File: src/rtl/dds_sweep_writer_if.sv
// Host-side bundle between the sweep control bank, the sweep writer
// and the DDS register-write port (DATA/WE/A).
interface dds_sweep_writer_if #(
  parameter int DW = 28,
  parameter int AW = 5,
  parameter int CW = 16
);
  logic          START;
  logic          ABORT;
  logic [DW-1:0] F_START;
  logic [DW-1:0] F_STEP;
  logic [CW-1:0] N_STEPS;
  logic [CW-1:0] DWELL;
  logic [DW-1:0] P_OFF;
  logic [DW-1:0] DATA;
  logic          WE;
  logic [AW-1:0] A;
  logic          BUSY;
  logic          DONE;

  modport master (
    output START, ABORT, F_START, F_STEP,
    output N_STEPS, DWELL, P_OFF,
    input  DATA, WE, A, BUSY, DONE
  );

  modport slave (
    input  START, ABORT, F_START, F_STEP,
    input  N_STEPS, DWELL, P_OFF,
    output DATA, WE, A, BUSY, DONE
  );
endinterface

File: src/rtl/dds_sweep_writer.sv
// Programs a linear frequency sweep into a DDS via its DATA/WE/A port.
// Define DDS_TRI_SWEEP_EN for a triangle (up then down) sweep.
module dds_sweep_writer #(
  parameter int DW        = 28,
  parameter int AW        = 5,
  parameter int PINC_ADDR = 0,
  parameter int POFF_ADDR = 1,
  parameter int CW        = 16
) (
  input logic CLK,
  input logic RST_N,
  dds_sweep_writer_if.slave bus
);

  typedef enum logic [2:0] {
    S_IDLE,
    S_WR_POFF,
    S_WR_PINC,
    S_DWELL,
    S_DONE
  } state_t;

  state_t        state;
  logic [DW-1:0] cur;
  logic [DW-1:0] step;
  logic [CW-1:0] n_steps;
  logic [CW-1:0] dwell;
  logic [CW-1:0] step_cnt;
  logic [CW-1:0] dwell_cnt;
  logic [DW-1:0] data;
  logic          we;
  logic [AW-1:0] addr;
  logic          busy;
  logic          done;

  logic [DW-1:0] nxt;
  logic [CW-1:0] cnt_nxt;
  logic          last;

`ifdef DDS_TRI_SWEEP_EN
  logic down;
  logic turn;

  // turn marks the top of the up leg; the down leg reuses step_cnt from 1
  always_comb begin
    turn    = !down && (step_cnt == n_steps) && (n_steps != '0);
    last    = (step_cnt == n_steps) && !turn;
    nxt     = (down || turn) ? cur - step : cur + step;
    cnt_nxt = turn ? CW'(1) : step_cnt + CW'(1);
  end
`else
  always_comb begin
    last    = (step_cnt == n_steps);
    nxt     = cur + step;
    cnt_nxt = step_cnt + CW'(1);
  end
`endif

  always_ff @(posedge CLK) begin
    if (!RST_N) begin
      state     <= S_IDLE;
      cur       <= '0;
      step      <= '0;
      n_steps   <= '0;
      dwell     <= '0;
      step_cnt  <= '0;
      dwell_cnt <= '0;
      data      <= '0;
      we        <= 1'b0;
      addr      <= '0;
      busy      <= 1'b0;
      done      <= 1'b0;
`ifdef DDS_TRI_SWEEP_EN
      down      <= 1'b0;
`endif
    end else if (bus.ABORT) begin
      state <= S_IDLE;
      we    <= 1'b0;
      busy  <= 1'b0;
      done  <= 1'b0;
    end else begin
      we   <= 1'b0;
      done <= 1'b0;
      case (state)
        S_IDLE: begin
          if (bus.START) begin
            cur      <= bus.F_START;
            step     <= bus.F_STEP;
            n_steps  <= bus.N_STEPS;
            dwell    <= bus.DWELL;
            step_cnt <= '0;
            state    <= S_WR_POFF;
            we       <= 1'b1;
            addr     <= AW'(POFF_ADDR);
            data     <= bus.P_OFF;
            busy     <= 1'b1;
`ifdef DDS_TRI_SWEEP_EN
            down     <= 1'b0;
`endif
          end
        end
        S_WR_POFF: begin
          state <= S_WR_PINC;
          we    <= 1'b1;
          addr  <= AW'(PINC_ADDR);
          data  <= cur;
        end
        S_WR_PINC: begin
          state     <= S_DWELL;
          dwell_cnt <= CW'(1);
        end
        S_DWELL: begin
          // starting at 1 makes a DWELL of 0 behave as 1
          if (dwell_cnt >= dwell) begin
            if (last) begin
              state <= S_DONE;
              done  <= 1'b1;
              busy  <= 1'b0;
            end else begin
              cur      <= nxt;
              step_cnt <= cnt_nxt;
              state    <= S_WR_PINC;
              we       <= 1'b1;
              addr     <= AW'(PINC_ADDR);
              data     <= nxt;
`ifdef DDS_TRI_SWEEP_EN
              if (turn) down <= 1'b1;
`endif
            end
          end else begin
            dwell_cnt <= dwell_cnt + CW'(1);
          end
        end
        S_DONE: state <= S_IDLE;
        default: state <= S_IDLE;
      endcase
    end
  end

  assign bus.DATA = data;
  assign bus.WE   = we;
  assign bus.A    = addr;
  assign bus.BUSY = busy;
  assign bus.DONE = done;

endmodule
File: src/flat_wrapper.sv
// flat-port wrapper written by rule: the top's interface ports become plain ports
module dds_sweep_writer_flat 
#(
  parameter int DW        = 28,
  parameter int AW        = 5,
  parameter int PINC_ADDR = 0,
  parameter int POFF_ADDR = 1,
  parameter int CW        = 16
)
  (CLK, RST_N, bus_START, bus_ABORT, bus_F_START, bus_F_STEP, bus_N_STEPS, bus_DWELL, bus_P_OFF, bus_DATA, bus_WE, bus_A, bus_BUSY, bus_DONE);
  dds_sweep_writer_if #(.DW(DW), .AW(AW), .CW(CW)) bus_i ();
  input logic CLK;
  input logic RST_N;
  input wire logic [$bits(bus_i.START)-1:0] bus_START;
  input wire logic [$bits(bus_i.ABORT)-1:0] bus_ABORT;
  input wire logic [$bits(bus_i.F_START)-1:0] bus_F_START;
  input wire logic [$bits(bus_i.F_STEP)-1:0] bus_F_STEP;
  input wire logic [$bits(bus_i.N_STEPS)-1:0] bus_N_STEPS;
  input wire logic [$bits(bus_i.DWELL)-1:0] bus_DWELL;
  input wire logic [$bits(bus_i.P_OFF)-1:0] bus_P_OFF;
  output wire logic [$bits(bus_i.DATA)-1:0] bus_DATA;
  output wire logic [$bits(bus_i.WE)-1:0] bus_WE;
  output wire logic [$bits(bus_i.A)-1:0] bus_A;
  output wire logic [$bits(bus_i.BUSY)-1:0] bus_BUSY;
  output wire logic [$bits(bus_i.DONE)-1:0] bus_DONE;
  assign bus_i.START = bus_START;
  assign bus_i.ABORT = bus_ABORT;
  assign bus_i.F_START = bus_F_START;
  assign bus_i.F_STEP = bus_F_STEP;
  assign bus_i.N_STEPS = bus_N_STEPS;
  assign bus_i.DWELL = bus_DWELL;
  assign bus_i.P_OFF = bus_P_OFF;
  assign bus_DATA = bus_i.DATA;
  assign bus_WE = bus_i.WE;
  assign bus_A = bus_i.A;
  assign bus_BUSY = bus_i.BUSY;
  assign bus_DONE = bus_i.DONE;
  dds_sweep_writer #(.DW(DW), .AW(AW), .PINC_ADDR(PINC_ADDR), .POFF_ADDR(POFF_ADDR), .CW(CW)) u_core (.CLK(CLK), .RST_N(RST_N), .bus(bus_i));
endmodule
File: config.mk
export PLATFORM = asap7
export DESIGN_NAME = dds_sweep_writer_flat
export DESIGN_NICKNAME = d
export VERILOG_FILES = /design/src/rtl/dds_sweep_writer_if.sv /design/src/rtl/dds_sweep_writer.sv /design/src/flat_wrapper.sv
export SDC_FILE = /design/constraint.sdc
export NUM_CORES = 1
export LEC_CHECK = 0
export BUFFER_PORTS_ARGS = -buffer_cell BUFx2_ASAP7_75t_R
export CAP_MARGIN = 20
export CORE_ASPECT_RATIO = 0.5
export CORE_UTILIZATION = 49
export CORNER = BC
export CTS_CLUSTER_SIZE = 12
export DETAILED_ROUTE_END_ITERATION = 6
export PLACE_DENSITY = 0.71
export SKIP_LAST_GASP = 1
export SLEW_MARGIN = 0
export SYNTH_ARGS = -nofsm -noshare
export SYNTH_HDL_FRONTEND = slang
export SYNTH_SLANG_ARGS = --single-unit
File: constraint.sdc
# times in ps, capacitances in fF
create_clock -name CLK -period 315 [get_ports CLK]
set_clock_uncertainty 15 [all_clocks]
set_input_delay 47.25 -clock CLK [delete_from_list [all_inputs] [get_ports CLK]]
set_output_delay 47.25 -clock CLK [all_outputs]
set_load 2 [all_outputs]
Yosys cells after proc, flatten, opt, wreduce, memory -nomap -nowiden
Cells that the tools add are included.

storage, ports and cells
  bits in registers = 159
  input port bits = 120
  output and inout port bits = 36
  logic and storage cells = 70

cells by class
  $add $sub $neg = 3
  $lt $le $gt $ge = 1
  equality and inequality tests = 9
  multiplexer cells = 29
  bitwise operators = 4
  reductions and logical operators = 12

operators with widths
  cell                   count
  $mux 28                4
  $pmux 28 s3            1
  $mux 16                4
  $pmux 16 s2            2
  $pmux 28 s2            1
  $add 16x1->16 const B  2
  $add 28x28->28         1
  $eq 16x16->1           1
  $ge 16x16->1           1
  $mux 5                 3
  $pmux 5 s3             1
  $pmux 3 s4             1
  $reduce_and 5->1       2
  $mux 3                 3
  $mux 1                 7
  $eq 3x2->1 const B     2
  $ne 2x2->1 const B     3
  $reduce_and 3->1       2
  $ne 2x1->1 const B     2
  $not 1->1              4
  $reduce_and 4->1       1
  $reduce_bool 2->1      2
  $reduce_or 4->1        1
  $eq 3x1->1 const B     1
  6 further kinds        6

Depth between registers and ports, before layout
Gate-level depths: netlist of run 1.

  depth in word-level cells = 4
  gate-level depth with buffers = 11
  gate-level depth less buffers = 10

Worst setup path after synthesis of run 1
OpenSTA, ideal clock, no wires.

  path type = reg-to-reg
  start = reg u_core.dwell_cnt[6]
  end = reg u_core.step_cnt[9]
  library setup time = 15.2 ps
  arrival time = 253.7 ps
  required time = 284.8 ps
  path slack = 31.1 ps
  cell stages (with the launch flop) = 11
  path buffers = 3
  clock period less this slack = 283.9 ps
  cell sequence = DFFHQNx1 -> XNOR2x1 -> OA211x2 -> OA211x2 -> AO21x1 -> AO221x1 -> BUFx3 -> OAI21x1 -> BUFx3 -> BUFx2 -> OA211x2

on the way
  word-level cells in the longest chain between the ends = 3

RTL lines
  item                               RTL line                 source
  from (decl)                        dds_sweep_writer.sv:29   logic [CW-1:0] dwell_cnt;
  from (signal assigned)             dds_sweep_writer.sv:131  dwell_cnt <= dwell_cnt + CW'(1);
  $ge 16x16->1                       dds_sweep_writer.sv:114  if (dwell_cnt >= dwell) begin
  $ne 2x1->1 (no source line)        -
  $reduce_and 5->1 (no source line)  -
  to (signal assigned)               dds_sweep_writer.sv:121  step_cnt <= cnt_nxt;
  to (decl)                          dds_sweep_writer.sv:28   logic [CW-1:0] step_cnt;

No other way between the ends.
A chain may end at the register's enable or synchronous reset.

Worst setup path after layout of run 1
  start = reg u_core.dwell_cnt[6]
  end = reg u_core.cur[8]

on the way
  word-level cells in the longest chain between the ends = 3

RTL lines
  item                               RTL line                 source
  $ge 16x16->1                       dds_sweep_writer.sv:114
  $ne 2x1->1 (no source line)        -
  $reduce_and 5->1 (no source line)  -
  to (signal assigned)               dds_sweep_writer.sv:87   cur <= bus.F_START;
  to (signal assigned)               dds_sweep_writer.sv:120  cur <= nxt;
  to (decl)                          dds_sweep_writer.sv:24   logic [DW-1:0] cur;

No other way between the ends.

==> results of run 1 <==
-- layout by cell type (no fill, tap or decap), types with 5 or more instances in the layout --
cell type / instances
AND2x2: 50
AND3x1: 44
AND4x1: 22
AO21x1: 69
AO221x1: 24
AO32x1: 5
AOI211x1: 14
AOI21x1: 15
BUFx16f: 16
BUFx2: 237
BUFx3: 47
BUFx6f: 5
DFFHQNx1: 155
INVx1: 105
INVx6: 6
MAJx2: 17
NAND2x1: 123
NOR2x1: 25
OA211x2: 140
OA21x2: 47
OAI21x1: 32
OAI22x1: 5
OR2x2: 34
OR3x1: 36
OR4x1: 10
XNOR2x2: 29
XOR2x2: 45
-- worst max-delay path by stage --
stage | endpoint | slack [ps] | cells past startpoint
floorplan | u_core.step_cnt[9]$_SDFFE_PN0P_ | 31 | 10
global placement | u_core.cur[8]$_SDFFE_PN0P_ | 23 | 9
detailed placement | u_core.cur[8]$_SDFFE_PN0P_ | 17 | 9
CTS | u_core.cur[8]$_SDFFE_PN0P_ | 13 | 9
global route | u_core.cur[8]$_SDFFE_PN0P_ | 7 | 9
finish | u_core.cur[8]$_SDFFE_PN0P_ | 15 | 9
-- cell families (layout without fill, tap and decap cells) --
family          Yosys count  after routing
compound gates          366            366
xor+xnor                 78             78
fa+ha+maj                18             18
buf+inv                 201            426
flops                   155            155
other cells               1              4
simple gates            361            361
-- cells in the mapped netlist (all sizes together) (5+ instances only) --
library cell,number,area (um2)
DFFHQN,155,45.2
OA211,140,16.3
NAND2,124,10.8
INV,105,4.59
BUF,96,7.35
AO21,69,6.04
AND2,50,4.37
OA21,47,4.80
AND3,45,3.95
XOR2,45,7.22
OR3,37,3.25
OR2,34,2.97
XNOR2,33,5.35
OAI21,32,3.73
NOR2,25,2.19
AO221,24,3.50
AND4,22,2.25
MAJ,17,2.23
AOI21,15,1.75
AOI211,14,2.45
OR4,10,1.02
AO32,5,0.583
OAI22,5,0.729
-- final cells by class --
cell class | count | area (um2) | share of cell area
clock buffers | 21 | 6.33 | 0.0366
clock inverters | 11 | 1.40 | 0.00809
inverters | 105 | 4.59 | 0.0266
multi-input cells | 823 | 90.5 | 0.523
flip-flops and latches | 155 | 45.2 | 0.261
well taps | 90 | 2.62 | 0.0152
tie cells | 4 | 0.175 | 0.00101
repair buffers | 289 | 22.1 | 0.128
-- worst min-delay path, cell delays in order --
cell and delay, ps:
BUFx2 10, BUFx2 12, OA211x2 21
-- sequential cells by signal, indices dropped and copies added, names as in the netlist --
name	cells
u_core.bus.WE	1
u_core.n_steps	16
u_core.cur	28
u_core.bus.A	1
u_core.dwell	16
u_core.step_cnt	16
u_core.bus.BUSY	1
u_core.bus.DATA	28
u_core.dwell_cnt	16
u_core.bus.DONE	1
u_core.step	28
u_core.state	3
-- metal layers --
layer  up-vias  GRT usage  routed length (um)
M4         142     0.0266                 310
M2        6335      0.254                1330
M3         700      0.213                1620
M1        4562          -                   -
M5           0     0.0376                 148
M6           0          0                   0
M7           -          0                   0
-- metrics by stage --
step	setup WS (ps)	std cells	instance area (um2)	hold slack (ps)
after detailed placement	17.3	1380	159	24.7
after global routing	7.16	1498	173	0.249
final	14.7	1498	173	3.13
after global placement	22.5	1380	159	23.8
after CTS	13.3	1490	172	0.0177
after floorplan	31.1	1183	148	22.4
-- report_power, final --
part	leakage (nW)	switching, W	internal (W)
clock	7.35	0.000381	0.000606
sequential	25.2	0.0000562	0.000806
combinational	83.7	0.000224	0.000271
==> impl_summary.txt, run 1 <==
----------------------------------------------------
[STA]
  Final count of pins violating max slew ... 0
  Fmax ... 3330 MHz
  Worst slew margin ... 0.619
  Unrepaired setup endpoints after global routing ... no
  Setup total negative slack ... 0 ps
  Final worst path period need ... 300 ps
  Final Hold Fails ... 0
  Final clock period utilization by the worst path ... 0.953
  Actual slew at the worst max-slew pin ... 122 ps
  Setup violations, final ... 0

[Power]
  Power density cells ... 13,600 nW/um2
  Overall power after layout ... 0.00234 W
  VDD IR-drop max ... 0.00455 V
  Leakage ... 116 nW

[Job]
  Number of max-capacitance violations reported ... 0

[Logic synthesis]
  Synthesized flop and latch total ... 155
  Complex-gate fraction of the synthesized area ... 0.289
  Mean area per synthesized cell ... 0.125 um2
  Cell count after synthesis ... 1,180
  Simple-gate portion of the synthesized area ... 0.222
  Top_reg_cell synth ... DFFHQNx1
  Number of warnings printed during yosys synthesis ... 1
  Adder and majority gate portion of the synthesized area ... 0.0165
  Synthesized-area fraction occupied by xor and xnor cells ... 0.0851
  Largest family of logic cells by synthesized area ... compound AO/OA/AOI/OAI gates
  Netlist Area Pre-Place ... 148 um2
  Sequential share of the synthesized area ... 0.306
  Post-synth cell types ... 43
  Async set or reset register ratio after synthesis ... 0

[CTS]
  CTS root buffer ... BUFx8
  Clock tree buffer depth ... 2
  Clock sink count ... 155
  Cts-stage hold buffer count ... 78
  Post-CTS resize count ... 0
  Total clock buffers created by CTS ... 17
  Post-CTS setup buffers ... 0
  Clock latency on the worst-skew pair ... 63 ps
  CTS tree ... built
  H-tree Lvls ... 4
  Post-CTS clock slew at the launch and capture registers of the worst setup and hold paths ... 12 ps

[Global routing]
  Total congestion overflow ... 0
  Pin count of the biggest net entering global routing ... 60
  Global-route wire length before repair ... 5380 um
  GRT Overall Usage ... 0.109
  Via count of the first global-routing pass ... 10,900

[Critical path]
  Buf+Inv Stages, Crit Path ... 1
  Library cell appearing most often on the critical path ... OA211x2
  Depth of the worst register-to-register path ... 9
  Startpoint type of the worst setup path ... flip-flop
  Endpoint class of the critical path ... flip-flop
  Worst Path Class, Setup ... flip-flop to flip-flop
  Critical path's largest stage delay ... 51 ps
  Setup slack of the worst register-to-register path ... 15 ps
  Crit Path Max Fanout ... 31
  Data required time of the critical path ... 349 ps
  Setup crit start ... u_core.dwell_cnt[6]$_SDFFE_PN0P_
  Origin of the critical flop-to-flop path ... u_core.dwell_cnt[6]$_SDFFE_PN0P_
  Worst endpoint data arrival time ... 334 ps
  Critical path, cell by cell ... XNOR2x1 -> OA211x2 -> OA211x2 -> AO21x1 -> AO221x1 -> OAI21x1 -> BUFx6f -> OR2x2 -> OA211x2
  Cell type group with the largest total delay on the critical path ... compound AO/OA/AOI/OAI gates
  Max stage delay cell, worst path ... DFFHQNx1
  End of the worst register-to-register path ... u_core.cur[8]$_SDFFE_PN0P_

[Route]
  Wire length reported by the detailed router ... 3410 um
  Post-detailed-route wirelength per cell ... 2.28 um
  Detailed-route vias per instance ... 7.84
  Number of vias in the routed layout ... 11,700
  Number of remaining DRC errors ... 0
  First-pass DRT Iterations ... 4
  Count of nets left with antenna violations after detail routing ... 0
  Number of design-rule violations left by the first detailed-router iteration ... 343

[Placed design]
  Placer congestion estimate ... 0.576
  Total half-perimeter wirelength after legalization and detailed placement ... 2510 um
  Number of input and output port buffers inserted ... 151

[Floorplanning]
  Effective utilization at floorplan ... 0.496
  Area of the die ... 379 um2
  Number of rows in the core area ... 45
  Overall die width ... 26.6 um
  Floorplan die height ... 14.3 um
  Core outline area ... 298 um2
  I/O pin cnt ... 156

[Layout]
  Area Overhead vs Synth ... 17.1%
  Fraction of final layout cells sized beyond drive strength 1 ... 0.494
  Fill cell count ... 1,572
  End-of-flow core utilization ... 0.581
  Layout net count ... 1,516
  Diodes inserted ... 0

[Hold path]
  Path type of the worst min-delay path ... input pin to flip-flop
  Min-Delay Startpoint ... bus_N_STEPS[4]
  Hold path depth ... 3
  Endpoint of the worst hold path ... u_core.n_steps[4]$_SDFFE_PN0P_

[Run status]
  Result of the run ... finished, final reports clean

----------------------------------------------------
(Power assumes the default switching activity.)
==> inputs of run 2 (changes only) <==
--- a/config.mk
+++ b/config.mk
@@ -12,7 +12,7 @@
 export CORNER = BC
 export CTS_CLUSTER_SIZE = 12
 export DETAILED_ROUTE_END_ITERATION = 6
-export PLACE_DENSITY = 0.71
+export PLACE_DENSITY = 0.67
 export SKIP_LAST_GASP = 1
 export SLEW_MARGIN = 0
 export SYNTH_ARGS = -nofsm -noshare
==> run 2 against run 1 <==
Effect of this change:
- die area is the same
- clock power fell by 2%
- core utilization is essentially flat
- setup slack lost 8.3 ps
- critical endpoint is now u_core.cur[10]$_SDFFE_PN0P_
- largest power group unchanged
==> impl_summary.txt, run 2 (synthesis gave the netlist of run 1 again) <==
----------------------------------------------------
[Layout]
  Final cell count without fillers ... 1,485
  Diodes inserted ... 0
  Fill cell count ... 1,576
  Layout net count ... 1,503
  Fraction of final layout cells sized beyond drive strength 1 ... 0.489
  Area Overhead vs Synth ... 17.2%
  Commonest cells after routing, fill and taps aside ... 224 x BUFx2, 155 x DFFHQNx1, 140 x OA211x2, 123 x NAND2x1, 105 x INVx1
  Reg area ... 45.2 um2
  Multi-input logic area ... 90.5 um2
  Leading cell type in the layout, fill and taps excluded ... BUFx2

[Critical path]
  Crit Path Max Fanout ... 17
  Data required time of the critical path ... 344 ps
  Worst Path Class, Setup ... flip-flop to flip-flop
  Critical path, cell by cell ... XOR2x2 -> OR4x1 -> OR5x1 -> OR3x1 -> AND2x2 -> OA21x2 -> OA211x2 -> AOI211x1
  Max stage delay cell, worst path ... DFFHQNx1
  Startpoint type of the worst setup path ... flip-flop
  Buf+Inv Stages, Crit Path ... 0
  Cell type group with the largest total delay on the critical path ... simple AND/OR/NAND/NOR gates
  Worst endpoint data arrival time ... 337 ps
  Endpoint class of the critical path ... flip-flop
  Critical path's largest stage delay ... 54 ps

[STA]
  Final clock period utilization by the worst path ... 0.980
  Fmax ... 3240 MHz
  Setup violations, final ... 0
  Final Worst Setup Slack ... 6.42 ps
  Setup total negative slack ... 0 ps
  Actual slew at the worst max-slew pin ... 114 ps
  Final Hold Fails ... 0
  Final count of pins violating max slew ... 0
  Final worst path period need ... 309 ps
  Worst slew margin ... 0.645
  Unrepaired setup endpoints after global routing ... no

[CTS]
  Clock sink count ... 155
  Clock tree buffer depth ... 2
  Clock latency on the worst-skew pair ... 64 ps
  CTS tree ... built
  Total clock buffers created by CTS ... 17
  CTS root buffer ... BUFx8
  H-tree Lvls ... 4
  Post-CTS resize count ... 0
  Post-CTS clock slew at the launch and capture registers of the worst setup and hold paths ... 12 ps

[Route]
  Post-detailed-route wirelength per cell ... 2.35 um
  Number of design-rule violations left by the first detailed-router iteration ... 271
  M3 Wirelength ... 1690 um
  Number of vias in the routed layout ... 11,800
  Wire length the detailed router placed on M2 ... 1370 um
  Wire length reported by the detailed router ... 3500 um
  Number of remaining DRC errors ... 0
  First-pass DRT Iterations ... 4
  Routed M4 length ... 292 um
  Count of nets left with antenna violations after detail routing ... 0
  Detailed-route vias per instance ... 7.95

[Floorplanning]
  Effective utilization at floorplan ... 0.496
  Floorplan die height ... 14.3 um
  I/O pin cnt ... 156
  Number of rows in the core area ... 45
  Overall die width ... 26.6 um
  Core outline area ... 298 um2
  Area of the die ... 379 um2

[Placed design]
  # placed instances ... 1,380
  Total half-perimeter wirelength after legalization and detailed placement ... 2550 um
  Number of input and output port buffers inserted ... 151
  Placer congestion estimate ... 0.594
  Setup Slack @ Placement ... 14.1 ps

[Global routing]
  Via count of the first global-routing pass ... 11,200
  Pin count of the biggest net entering global routing ... 62
  GRT Overall Usage ... 0.112
  Global-route wire length before repair ... 5500 um
  Total congestion overflow ... 0

[Power]
  Power density cells ... 13,500 nW/um2
  VDD IR-drop max ... 0.00524 V
  Leakage ... 117 nW

[Run status]
  Result of the run ... finished, final reports clean

[Hold path]
  Path type of the worst min-delay path ... input pin to flip-flop

[Job]
  Number of max-capacitance violations reported ... 0

----------------------------------------------------
-- run 2: cell count changes in the layout (fill, tap and decap cells not counted), sizes merged --
cell and delta:
BUF -13, CKINVDC +2, INV -2
-- run 2: report_power, final --
part	total [W]	internal [W]	leakage, nW	switching, W
Sequential	0.000864	0.000806	25.2	0.0000576
Clock	0.000972	0.000592	7.16	0.000381
Combinational	0.000495	0.000271	84.6	0.000224
Total	0.00233	0.00167	117	0.000663
-- run 2: layout make-up --
type,instances,area share
tap,90,0.0152
sequential,155,0.261
tie,4,0.00101
clock inverter,11,0.0103
inverter,105,0.0265
multi-input combinational,823,0.523
timing repair buffer,276,0.127
clock buffer,21,0.0359
-- run 2: metrics by stage --
step | power, W | hold slack, ps | area [um2] | utilization
after floorplan | 0.00127 | 22.4 | 148 | -
after global placement | 0.00135 | 23.9 | 160 | 0.536
after detailed placement | 0.00136 | 24.2 | 160 | 0.536
after CTS | 0.00234 | 0.0380 | 173 | 0.580
after global routing | 0.00239 | 0.155 | 173 | 0.581
final | 0.00233 | 1.49 | 173 | 0.581
-- run 2: path summary, 6_finish.rpt --
kind	from	end	slack [ps]	cells after the start
worst max-delay path	u_core.step_cnt[0]$_SDFFE_PN0P_	u_core.cur[10]$_SDFFE_PN0P_	6	8
worst min-delay path	bus_N_STEPS[1]	u_core.n_steps[1]$_SDFFE_PN0P_	1	3
worst max register to register	u_core.step_cnt[0]$_SDFFE_PN0P_	u_core.cur[10]$_SDFFE_PN0P_	6	8
worst min register to register	u_core.dwell_cnt[5]$_SDFFE_PN0P_	u_core.dwell_cnt[5]$_SDFFE_PN0P_	25	1
-- run 2: timing repair --
action                                  4_1_cts  5_1_grt
setup buffers                                 0        0
hold buffers                                 68        5
hold endpoints to repair                     61        5
endpoints found under the setup margin        0        1
-- run 2: tightest hold or removal path, delay by kind of cell --
| family | cells | cell delay [ps] |
|---|---|---|
| buffers and inverters | 2 | 23 |
| AO/OA/AOI/OAI | 1 | 21 |
-- run 2: per-layer routing --
layer  track usage  share of wire  vias to the layer above
M3           0.225           0.48                      674
M2           0.256           0.39                     6450
M5          0.0386          0.040                        0
M6               0              0                        0
M4          0.0249          0.084                      143
M1               -              -                     4536
M7               0              0                        -
==> inputs of run 3 (changes only) <==
--- a/config.mk
+++ b/config.mk
@@ -5,14 +5,16 @@
 export SDC_FILE = /design/constraint.sdc
 export NUM_CORES = 1
 export LEC_CHECK = 0
-export BUFFER_PORTS_ARGS = -buffer_cell BUFx2_ASAP7_75t_R
 export CAP_MARGIN = 20
 export CORE_ASPECT_RATIO = 0.5
 export CORE_UTILIZATION = 49
 export CORNER = BC
 export CTS_CLUSTER_SIZE = 12
 export DETAILED_ROUTE_END_ITERATION = 6
-export PLACE_DENSITY = 0.67
+export DONT_BUFFER_PORTS = 1
+export GPL_TIMING_DRIVEN = 0
+export MAX_ROUTING_LAYER = M5
+export PLACE_DENSITY = 0.62
 export SKIP_LAST_GASP = 1
 export SLEW_MARGIN = 0
 export SYNTH_ARGS = -nofsm -noshare
==> run 3 against run 2 <==
Effect of this change:
- combinational power rose by 3%
- flip-flop and latch count stayed put
- global-route usage increased by 5.6 points
- fmax down 0.73%
- cell count decreased by 1.2%
- largest cell class unchanged
- first-iteration DRC count is 30% higher
- sequential power down 2%
- highest routed layer unchanged
- sequential share of layout area is 0.50 points higher
- routed wire length increased by 18%
- total power is 0.19% higher
==> impl_summary.txt, run 3 (synthesis gave the netlist of run 1 again) <==
----------------------------------------------------
[Placed design]
  Setup Slack @ Placement ... -5.18 ps
  Number of input and output port buffers inserted ... 0
  Total half-perimeter wirelength after legalization and detailed placement ... 3080 um
  Placer congestion estimate ... 0.657
  # placed instances ... 1,273

[Critical path]
  Startpoint type of the worst setup path ... flip-flop
  Buf+Inv Stages, Crit Path ... 3
  Max stage delay cell, worst path ... DFFHQNx2
  Critical path, cell by cell ... XNOR2x1 -> OA211x2 -> OA211x2 -> AO21x1 -> AO221x1 -> BUFx3 -> OAI21x1 -> BUFx3 -> BUFx3 -> OA211x2
  Cell type group with the largest total delay on the critical path ... compound AO/OA/AOI/OAI gates
  Crit Path Max Fanout ... 10
  Endpoint class of the critical path ... flip-flop
  Worst endpoint data arrival time ... 344 ps
  Critical path's largest stage delay ... 49 ps
  Data required time of the critical path ... 348 ps
  Worst Path Class, Setup ... flip-flop to flip-flop

[Power]
  Leakage ... 115 nW
  Internal cell power ... 0.00169 W
  Power density cells ... 13,700 nW/um2
  Power share of the combinational group ... 0.219
  Net switching fraction of the power ... 0.275
  Net switching component of the power ... 0.000643 W
  VDD IR-drop max ... 0.00611 V
  Sequential share of power ... 0.363
  Clock share of power ... 0.418

[CTS]
  Post-CTS clock slew at the launch and capture registers of the worst setup and hold paths ... 11 ps
  Clock tree buffer depth ... 2
  Total clock buffers created by CTS ... 17
  CTS tree ... built
  H-tree Lvls ... 4
  CTS root buffer ... BUFx8
  Clock sink count ... 155
  Clock latency on the worst-skew pair ... 63 ps

[Layout]
  Final cell count without fillers ... 1,467
  Layout net count ... 1,487
  Fraction of final layout cells sized beyond drive strength 1 ... 0.487
  Area Overhead vs Synth ... 15.2%
  Diodes inserted ... 0
  Commonest cells after routing, fill and taps aside ... 241 x BUFx2, 150 x DFFHQNx1, 140 x OA211x2, 122 x NAND2x1, 105 x INVx1
  Leading cell type in the layout, fill and taps excluded ... BUFx2

[Floorplanning]
  Overall die width ... 26.6 um
  I/O pin cnt ... 156
  Area of the die ... 379 um2
  Number of rows in the core area ... 45
  Floorplan die height ... 14.3 um
  Core outline area ... 298 um2
  Effective utilization at floorplan ... 0.496

[Run status]
  Result of the run ... finished, final reports clean

[Route]
  Detailed-route vias per instance ... 8.30
  Number of vias in the routed layout ... 12,200
  First-pass DRT Iterations ... 4
  Number of remaining DRC errors ... 0
  Post-detailed-route wirelength per cell ... 2.82 um
  Count of nets left with antenna violations after detail routing ... 0
  Number of design-rule violations left by the first detailed-router iteration ... 352
  Wire length reported by the detailed router ... 4130 um

[Global routing]
  Pin count of the biggest net entering global routing ... 17
  Global-route wire length before repair ... 6080 um
  Via count of the first global-routing pass ... 10,900
  Total congestion overflow ... 0
  GRT Overall Usage ... 0.168

[STA]
  Fin Hold WS ... 1.74 ps
  Final count of pins violating max slew ... 0
  Worst slew margin ... 0.784
  Unrepaired setup endpoints after global routing ... yes
  Setup total negative slack ... 0 ps
  Fmax ... 3220 MHz
  Final Hold Fails ... 0
  Final clock period utilization by the worst path ... 0.987
  Setup violations, final ... 0
  Actual slew at the worst max-slew pin ... 69.2 ps
  Final Worst Setup Slack ... 4.14 ps
  Final worst path period need ... 311 ps

[Job]
  Number of max-capacitance violations reported ... 0

[Hold path]
  Path type of the worst min-delay path ... input pin to flip-flop

----------------------------------------------------
==> run 3: worst min-delay path, cell delays in order <==
cell and delay, ps:
BUFx2 10, BUFx2 12, OA211x2 21
==> run 3: worst paths after layout <==
kind	startpoint	end	slack [ps]	depth (start not counted)
max	u_core.dwell_cnt[7]$_SDFFE_PN0P_	u_core.cur[7]$_SDFFE_PN0P_	4	10
min	bus_DWELL[12]	u_core.dwell[12]$_SDFFE_PN0P_	2	3
max reg2reg	u_core.dwell_cnt[7]$_SDFFE_PN0P_	u_core.cur[7]$_SDFFE_PN0P_	4	10
min reg2reg	u_core.dwell_cnt[5]$_SDFFE_PN0P_	u_core.dwell_cnt[5]$_SDFFE_PN0P_	24	1
==> run 3: layout make-up <==
class | instances | area, um2
flip-flops and latches | 155 | 45.3
clock buffers | 23 | 6.72
inverters | 105 | 4.59
fillers | 1584 | 128
tie cells | 4 | 0.175
plain buffers | 96 | 7.45
well taps | 90 | 2.62
clock inverters | 7 | 0.612
repair buffers | 164 | 12.1
multi-input cells | 823 | 90.6
==> run 3: power groups by stage <==
stage	Sequential, W	Clock, W	Combinational (W)
after floorplan	0.000863	0	0.000402
after CTS	0.000849	0.000979	0.000504
after global routing	0.000851	0.00100	0.000529
after detailed placement	0.000869	0	0.000452
final	0.000849	0.000975	0.000512
after global placement	0.000868	0	0.000450
==> run 3: metal layers <==
metal,track usage,wire (um)
M2,0.310,1650
M3,0.249,1890
M4,0.0327,429
M5,0.0402,164
M6,-,0
M7,-,0
==> run 3: timing repair <==
item / CTS / global route
setup buffers: 0 / 7
hold buffers: 157 / 0
setup endpoints to repair: 12 / 73
pin swaps: 0 / 4
gates resized for setup: 3 / 9
endpoints found under the hold margin: 96 / 0
==> run 3: stage by stage <==
step | total power (W) | cell area, um2 | util
after floorplan | 0.00127 | 148 | -
after global placement | 0.00132 | 150 | 0.505
after detailed placement | 0.00132 | 150 | 0.505
after CTS | 0.00233 | 169 | 0.568
after global routing | 0.00238 | 170 | 0.571
final | 0.00234 | 170 | 0.571
